[config.mk]
export PLATFORM = ihp-sg13g2
export DESIGN_NAME = uart_rx_param
export DESIGN_NICKNAME = d
export VERILOG_FILES = /design/src/rtl/uart_rx_param.sv
export SDC_FILE = /design/constraint.sdc
export NUM_CORES = 1
export LEC_CHECK = 0
export ABC_AREA = 1
export BUFFER_PORTS_ARGS = -buffer_cell sg13g2_buf_2
export CORE_AREA = 22 22 105 116
export CTS_BUF_LIST = sg13g2_buf_2
export DETAILED_ROUTE_END_ITERATION = 7
export DIE_AREA = 0 0 127 138
export GPL_ROUTABILITY_DRIVEN = 0
export PLACE_DENSITY = 0.74
export SYNTH_ARGS = -nofsm -noshare
export SYNTH_HDL_FRONTEND = slang
export SYNTH_SLANG_ARGS = --single-unit
[constraint.sdc]
create_clock -name sys_clk -period 1.3 [get_ports sys_clk]
set_input_delay 0.065 -clock sys_clk [delete_from_list [all_inputs] [get_ports sys_clk]]
set_output_delay 0.065 -clock sys_clk [all_outputs]
set_load 0.1 [all_outputs]
[src/rtl/uart_rx_param.sv]
// uart_rx_param: parametrised UART receiver with mid-bit 3-sample majority vote, parity and framing checks
module uart_rx_param #(
  parameter int CLK_FREQ  = 50000000,
  parameter int UART_BPS  = 115200,
  parameter int DATA_BITS = 8,
  parameter int PARITY    = 0,
  parameter int STOP_BITS = 1
) (
  input  logic                 sys_clk,
  input  logic                 sys_rst,
  input  logic                 rx_en,
  input  logic                 rx_din,
  output logic [DATA_BITS-1:0] rx_data,
  output logic                 rx_valid,
  output logic                 rx_parity_err,
  output logic                 rx_frame_err,
  output logic                 rx_busy
);
  localparam int BPS_CNT = CLK_FREQ / UART_BPS;
  localparam int CW      = $clog2(BPS_CNT);
  localparam int MID     = BPS_CNT / 2;
  typedef enum logic [2:0] {S_IDLE, S_START, S_DATA, S_PARITY, S_STOP} state_t;
  state_t               state_q, state_d;
  logic [2:0]           sync_q, sync_d;
  logic [CW-1:0]        cnt_q, cnt_d;
  logic [3:0]           bit_q, bit_d;
  logic [1:0]           samp_q, samp_d;
  logic [DATA_BITS-1:0] shift_q, shift_d, data_q, data_d;
  logic                 perr_q, perr_d, ferr_q, ferr_d;
  logic                 valid_q, valid_d, rpe_q, rpe_d, rfe_q, rfe_d;
  logic                 rx_s, fall, wrap, sp, maj, exp_par, last_data;
  always_comb begin
    sync_d    = {sync_q[1:0], rx_din};
    rx_s      = sync_q[1];
    fall      = sync_q[2] & ~rx_s;
    wrap      = cnt_q == CW'(BPS_CNT - 1);
    sp        = cnt_q == CW'(MID + 1);
    maj       = (samp_q[0] & samp_q[1]) | (samp_q[0] & rx_s) | (samp_q[1] & rx_s);
    exp_par   = (PARITY == 1) ? ~^shift_q : ^shift_q;
    last_data = bit_q == 4'(DATA_BITS - 1);
    samp_d    = {cnt_q == CW'(MID) ? rx_s : samp_q[1], cnt_q == CW'(MID - 1) ? rx_s : samp_q[0]};
    state_d   = state_q;
    cnt_d     = wrap ? '0 : cnt_q + 1'b1;
    bit_d     = bit_q;
    shift_d   = shift_q;
    perr_d    = perr_q;
    ferr_d    = ferr_q;
    valid_d   = 1'b0;
    data_d    = data_q;
    rpe_d     = rpe_q;
    rfe_d     = rfe_q;
    case (state_q)
      S_IDLE: begin
        cnt_d = '0;
        bit_d = '0;
        if (rx_en && fall) begin
          state_d = S_START;
          perr_d  = 1'b0;
          ferr_d  = 1'b0;
        end
      end
      S_START: state_d = (sp && maj) ? S_IDLE : wrap ? S_DATA : S_START;
      S_DATA: begin
        if (sp) shift_d = {maj, shift_q[DATA_BITS-1:1]};
        if (wrap) begin
          bit_d   = last_data ? '0 : bit_q + 1'b1;
          state_d = !last_data ? S_DATA : (PARITY != 0) ? S_PARITY : S_STOP;
        end
      end
      S_PARITY: begin
        if (sp && maj != exp_par) perr_d = 1'b1;
        if (wrap) state_d = S_STOP;
      end
      S_STOP: begin
        if (sp && !maj) ferr_d = 1'b1;
        // the final stop bit ends the frame at its sample point so the next start edge is never missed
        if (sp && bit_q == 4'(STOP_BITS - 1)) begin
          state_d = S_IDLE;
          valid_d = 1'b1;
          data_d  = shift_q;
          rpe_d   = perr_q;
          rfe_d   = ferr_d;
        end else if (wrap) bit_d = bit_q + 1'b1;
      end
      default: state_d = S_IDLE;
    endcase
    if (!rx_en) begin
      state_d = S_IDLE;
      cnt_d   = '0;
      valid_d = 1'b0;
      data_d  = data_q;
      rpe_d   = rpe_q;
      rfe_d   = rfe_q;
    end
  end
  always_ff @(posedge sys_clk) begin
    if (sys_rst) begin
      state_q <= S_IDLE;
      sync_q  <= '1;
      cnt_q   <= '0;
      bit_q   <= '0;
      samp_q  <= '0;
      shift_q <= '0;
      data_q  <= '0;
      perr_q  <= 1'b0;
      ferr_q  <= 1'b0;
      valid_q <= 1'b0;
      rpe_q   <= 1'b0;
      rfe_q   <= 1'b0;
    end else begin
      state_q <= state_d;
      sync_q  <= sync_d;
      cnt_q   <= cnt_d;
      bit_q   <= bit_d;
      samp_q  <= samp_d;
      shift_q <= shift_d;
      data_q  <= data_d;
      perr_q  <= perr_d;
      ferr_q  <= ferr_d;
      valid_q <= valid_d;
      rpe_q   <= rpe_d;
      rfe_q   <= rfe_d;
    end
  end
  assign rx_data       = data_q;
  assign rx_valid      = valid_q;
  assign rx_parity_err = rpe_q;
  assign rx_frame_err  = rfe_q;
  assign rx_busy       = state_q != S_IDLE;
endmodule

==> impl_metrics.py, run 1 <==
metrics = {
    "routing": {
        "metal4WireLength_um": 92,
        "first_pass_iters": 4,
        "wl_metal2_mm": 3.13,
        "wire_per_inst_um": 16.4,
        "drc": 0,
        "num_vias": 1724,
        "wl_mm": 5.58,
        "ant_nets": 0,
        "drtIter0Drc": 71,
        "routed_via_density": 5.06,
        "wl_metal3_mm": 2.36,
    },
    "grt": {
        "overflow": 0,
        "grt_first_pass_wirelength_mm": 9.39,
        "antenna_found_initial": 0,
        "grt_max_degree": 9,
        "grtUsageTotal": 0.0479,
        "grt_pass1_vias": 1722,
    },
    "floorplan": {
        "die-width_um": 127,
        "die_area_um2": 17500,
        "tap_cells": 0,
        "num_rows": 24,
        "die_h_um": 138,
        "core_area_um2": 7490,
        "initial_core_util": 0.532,
        "io_pins": 16,
    },
    "finish": {
        "fin_cells": 341,
        "area_growth_pct": 16.0,
        "drive_above_1_share": 0.188,
        "fillCellCount": 411,
        "final_util": 0.617,
        "final_nets": 341,
        "antenna_cells": 0,
    },
    "sta": {
        "period_share": 0.930,
        "fmax_mhz": 827,
        "finalHoldViolCount": 0,
        "fin_crit_ns": 1.21,
        "drv_fanout": 0,
        "slew_headroom": 0.909,
        "setup_viol": 0,
        "fin_skew_ns": 0.00774,
        "hold_slack_ns": 0.0938,
        "max_slew.worst_pin.slew_ns": 0.228,
        "slew_viol_final": 0,
    },
    "clocking": {
        "cts.clk_slew.worst_paths_ns": 0.07,
        "cts_tree": "built",
        "clock-sinks": 42,
        "cts_buffer_depth": 2,
        "clk_latency_ns": 0.26,
        "cts_htree_levels": 3,
        "cts_buffers": 9,
        "root_buffer": "buf_2",
    },
    "pwr": {
        "vdd_drop_max_uv": 3310,
        "power_w": 0.00222,
        "power.leakage_nw": 194,
        "power.density_nw_per_um2": 480,
    },
    "setup_path": {
        "reg2reg_slack_ns": 0.09,
        "reg2reg_depth": 10,
        "cp-start-kind": "flop",
        "critPathMaxStageDelay_ns": 0.22,
        "cp-endpoint": "rx_data[5]",
        "cp_max_fo": 6,
        "arrival_ns": 1.34,
        "r2r_start": "cnt_q[2]",
        "path_cells": "inv_4, nand3_1, nor2_2, nand2_2, nor2b_2, inv_2, nor3_2, buf_2, nor2_1, nor3_2",
        "path_class": "reg -> reg",
        "crit_path_end_kind": "flop",
        "crit_path_top_delay_cell": "dfrbpq_2",
        "path_common_cell": "nor3_2",
        "crit_required_ns": 1.43,
        "startpoint": "cnt_q[2]",
        "worstReg2RegEnd": "rx_data[5]",
    },
    "logic_synthesis": {
        "syn_inst": 259,
        "synth-seq-area-share": 0.516,
        "ys_ff_latch": 42,
        "synth_cell_types": 27,
        "synthDominantCellAreaShare": 0.516,
        "yosysWarnings": 1,
        "synth.area.top_cells": "dfrbpq_1 52%, nor2_1 6.2%, nand2_1 5.6%",
        "netlist_area_um2": 3980,
        "syn_area_per_cell_um2": 15.4,
        "yosysTopAreaCell": "dfrbpq_1",
    },
    "job": {
        "drv_cap": 0,
    },
    "status": {
        "status": "finished clean",
    },
    "placed_design": {
        "numPortBuffers": 15,
        "dp_cells": 320,
        "dp_hpwl_mm": 4.31,
    },
    "hold_path": {
        "min_path_type": "in -> reg",
    },
}
[layer usage]
metal | part of all wire | global-route usage | vias to the layer above
Metal3 | 0.42 | 0.0701 | 18
Metal2 | 0.56 | 0.128 | 731
Metal5 | 0 | 0 | -
Metal1 | - | - | 975
Metal4 | 0.016 | 0 | 0
[kinds of logic after synthesis]
group                  share of synthesized area
flip-flops                                 0.516
buffers and inverters                     0.0747
XOR/XNOR                                  0.0291
other                                    0.00182
AO/OA/AOI/OAI                             0.0974
AND/OR/NAND/NOR                            0.281
[area by class of cell]
type | instances | area (um^2) | share of cell area
clock buffers | 9 | 81.6 | 0.0177
flip-flops and latches | 42 | 2060 | 0.446
inverters | 38 | 221 | 0.0479
clock inverters | 6 | 32.7 | 0.00706
repair buffers | 32 | 288 | 0.0624
multi-input cells | 172 | 1630 | 0.353
tie cells | 42 | 305 | 0.0659
[cell usage in the layout, fill, tap and decap left out, drive strengths merged, types with 3 or more instances in the layout]
cell    count
nor2       46
inv        44
tiehi      42
dfrbpq     42
buf        39
nand2      32
a21oi      24
nor3       24
o21ai      17
nand3      10
xnor2       5
nand2b      3
xor2        3
[through the flow]
stage	setup WS, ns	setup TNS [ns]	cell area, um^2
2_1_floorplan	0.222	0	4290
3_3_place_gp	0.0968	0	4430
3_5_place_dp	0.0843	0	4430
4_1_cts	0.0558	0	4580
5_1_grt	-0.0181	-0.0671	4620
6_report	0.0910	0	4620
[critical path, delay by kind of cell (launching register included)]
| kind | cells | cell delay, ns |
|---|---|---|
| AND/OR/NAND/NOR | 7 | 0.64 |
| buffers and inverters | 3 | 0.22 |
| flip-flops | 1 | 0.22 |
[how the worst min path moves through the flow]
stage	to	cells after the start	slack [ns]	start
floorplan	sync_q[0]	1	0.16	rx_din
global placement	sync_q[0]	2	0.23	rx_din
detailed placement	sync_q[0]	2	0.23	rx_din
CTS	perr_q	4	0.08	rx_en
global route	rx_valid	5	0.08	rx_en
finish	perr_q	4	0.09	rx_en
[registers in the layout, summed over array words and instances (netlist names)]
signal / cells
cnt_q: 9
rx_valid: 1
rx_frame_err: 1
shift_q: 8
sync_q: 3
rx_parity_err: 1
bit_q: 4
rx_data: 8
ferr_q: 1
perr_q: 1
samp_q: 2
state_q: 3
[Yosys cell counts (all sizes together)]
| library cell | n |
|---|---|
| nor2 | 46 |
| dfrbpq | 42 |
| inv | 38 |
| nand2 | 32 |
| a21oi | 24 |
| nor3 | 24 |
| o21ai | 17 |
| nand3 | 10 |
| buf | 6 |
| xnor2 | 5 |
| nand2b | 3 |
| xor2 | 3 |
| nor2b | 2 |
| nor4 | 2 |
| a22oi | 1 |
| and2 | 1 |
| and3 | 1 |
| or2 | 1 |
| tiehi | 1 |
[where the power goes]
group / switching, W / total, W / internal, W
registers: 0.00000171 / 0.00173 / 0.00173
logic: 0.0000395 / 0.0000540 / 0.0000145
clock network: 0.000285 / 0.000436 / 0.000151
[what timing repair did]
| item | in CTS | in global routing |
|---|---|---|
| resized for setup | 0 | 6 |
| hold buffers | 2 | 0 |
| endpoints found under the setup margin | 0 | 13 |
| setup buffers | 0 | 4 |
| endpoints found under the hold margin | 4 | 0 |
(Power assumes the default switching activity.)
==> run 2: changes to the inputs <==
==> constraint.sdc (replaced) <==
create_clock -name sys_clk -period 1.2 [get_ports sys_clk]
set_input_delay 0.06 -clock sys_clk [delete_from_list [all_inputs] [get_ports sys_clk]]
set_output_delay 0.06 -clock sys_clk [all_outputs]
set_load 0.1 [all_outputs]
==> run 2 against run 1 <==
- the run now ends with setup timing unresolved
- sequential power grew 8%
- largest cell class unchanged
- largest power group unchanged
- sequential share of layout area shrank 1.0 points
- clock skew grew 0.0017 ns
- clock power grew 8.5%
- first-iteration DRC count grew 24%
- routed wire length grew 1.1%
- cell count grew 2.1%
- critical path type unchanged
- maximum frequency grew 0.30%
- critical path depth grew 1
- global-route usage is essentially flat
==> impl_metrics.py, run 2 (synthesis results as in run 1) <==
metrics = {
    "setup_path": {
        "path_cells": "inv_4, nand3_1, nor2_2, nand2_2, nor2b_2, inv_2, nor3_2, inv_2, buf_8, nor2_2, nor3_2",
        "reg2reg_slack_ns": -0.005,
        "path_class": "reg -> reg",
        "critPathMaxStageDelay_ns": 0.22,
        "cp_max_fo": 8,
        "worstReg2RegEnd": "rx_data[4]",
        "arrival_ns": 1.34,
        "r2r_start": "cnt_q[8]",
        "reg2reg_depth": 11,
        "cp-start-kind": "flop",
        "crit_path_end_kind": "flop",
        "crit_required_ns": 1.34,
        "crit_path_top_delay_cell": "dfrbpq_2",
    },
    "finish": {
        "drive_above_1_share": 0.216,
        "fillCellCount": 403,
        "area_growth_pct": 18.9,
        "fin_cells": 348,
        "final_nets": 348,
        "largest_register_ffs": 9,
        "final_cell_mix": "42 x tiehi, 38 x inv_1, 38 x dfrbpq_1",
        "fin_area_um2": 4740,
        "final_common_cell": "tiehi",
        "antenna_cells": 0,
        "top_register": "cnt_q",
    },
    "clocking": {
        "cts.clk_slew.worst_paths_ns": 0.07,
        "root_buffer": "buf_2",
        "cts_htree_levels": 3,
        "cts_tree": "built",
        "cts_buffers": 9,
        "clk_latency_ns": 0.26,
        "cts_buffer_depth": 2,
        "clock-sinks": 42,
    },
    "sta": {
        "period_share": 1.00,
        "hold_slack_ns": 0.0919,
        "fin_crit_ns": 1.21,
        "final.setup.worst_slack_ns": -0.00543,
        "setup_viol": 4,
        "grt_setup_unrepaired": "yes",
        "fin_skew_ns": 0.00942,
        "slew_viol_final": 0,
        "fmax_mhz": 830,
        "finalHoldViolCount": 0,
        "max_slew.worst_pin.slew_ns": 0.246,
        "drv_fanout": 0,
        "slew_headroom": 0.902,
    },
    "routing": {
        "routed_via_density": 4.95,
        "wire_per_inst_um": 16.2,
        "drtIter0Drc": 88,
        "num_vias": 1724,
        "wl_mm": 5.64,
        "first_pass_iters": 4,
        "drc": 0,
        "ant_nets": 0,
    },
    "placed_design": {
        "dp_cells": 328,
        "numPortBuffers": 15,
        "place_area_um2": 4530,
        "dp_hpwl_mm": 4.42,
    },
    "floorplan": {
        "die_area_um2": 17500,
        "core_area_um2": 7490,
        "tap_cells": 0,
        "initial_core_util": 0.532,
        "num_rows": 24,
        "die_h_um": 138,
        "io_pins": 16,
        "die-width_um": 127,
    },
    "grt": {
        "overflow": 0,
        "grt_pass1_vias": 1828,
        "grt_max_degree": 9,
        "grt_first_pass_wirelength_mm": 9.68,
        "antenna_found_initial": 0,
        "grtUsageTotal": 0.0483,
    },
    "status": {
        "violations": "setup timing",
        "status": "finished, violations left",
    },
    "hold_path": {
        "min_to": "state_q[0]",
        "hold_start": "rx_en",
        "min_path_type": "in -> reg",
        "whs_path_depth": 5,
    },
    "pwr": {
        "power.density_nw_per_um2": 508,
        "power_w": 0.00241,
        "vdd_drop_max_uv": 4890,
        "power.leakage_nw": 189,
    },
    "job": {
        "drv_cap": 0,
    },
}
-- run 2: cell count changes in the layout (fill, tap and decap cells not counted), moves of 2 or more --
cell and delta:
inv_1 -2, dfrbpq_1 -2, dfrbpq_2 +2, nand2_2 +2
buf_2 +2, inv_2 +2, buf_8 +3, nand2_1 -2
buf_1 +2
-- run 2: through the flow --
stage          setup WS (ns)   util  TNS [ns]
5_1_grt              -0.0982  0.633     -1.28
6_report            -0.00543  0.633   -0.0161
4_1_cts              0.00519  0.625         0
3_3_place_gp          0.0239  0.605         0
3_5_place_dp         -0.0297  0.605    -0.159
2_1_floorplan          0.122      -         0
-- run 2: where the power goes --
part	internal, W	switching [W]	total (W)
Sequential	0.00187	0.00000190	0.00187
Clock	0.000163	0.000310	0.000473
Combinational	0.0000165	0.0000429	0.0000594
-- run 2: repair_timing --
action	in CTS	in global routing
gates resized for setup	1	13
setup buffers	0	3
endpoints found under the hold margin	4	0
hold buffers	2	0
pin swaps	0	1
endpoints found under the setup margin	8	25
-- run 2: worst max-delay path by stage --
| stage | start | to | slack [ns] | depth (start not counted) |
|---|---|---|---|---|
| finish | cnt_q[8] | rx_data[4] | -0.005 | 11 |
| global route | cnt_q[2] | rx_data[4] | -0.1 | 11 |
| CTS | cnt_q[2] | rx_data[5] | 0.005 | 10 |
| detailed placement | cnt_q[2] | rx_data[5] | -0.03 | 10 |
| global placement | cnt_q[2] | rx_data[5] | 0.02 | 10 |
| floorplan | cnt_q[2] | rx_data[2] | 0.12 | 10 |
-- run 2: routing by layer --
metal   part of all wire  vias up  wire [um]  track usage
Metal4             0.013        0         76            0
Metal5                 0        -          0            0
Metal3              0.43       13       2430       0.0738
Metal2              0.56      716       3140        0.125
Metal1                 -      995          -            -
-- run 2: critical path: cells and delay by family, from the launching register on --
kind / cells / cell delay (ns)
simple gates: 7 / 0.60
flops: 1 / 0.22
buf+inv: 4 / 0.25
-- run 2: final cells by class --
cell class / instances / area (um^2) / area share
clock buffers: 9 / 81.6 / 0.0172
clock inverters: 6 / 32.7 / 0.00689
inverters: 38 / 225 / 0.0475
multi-input cells: 172 / 1640 / 0.346
flip-flops and latches: 42 / 2060 / 0.436
tie cells: 42 / 305 / 0.0643
repair buffers: 39 / 392 / 0.0827
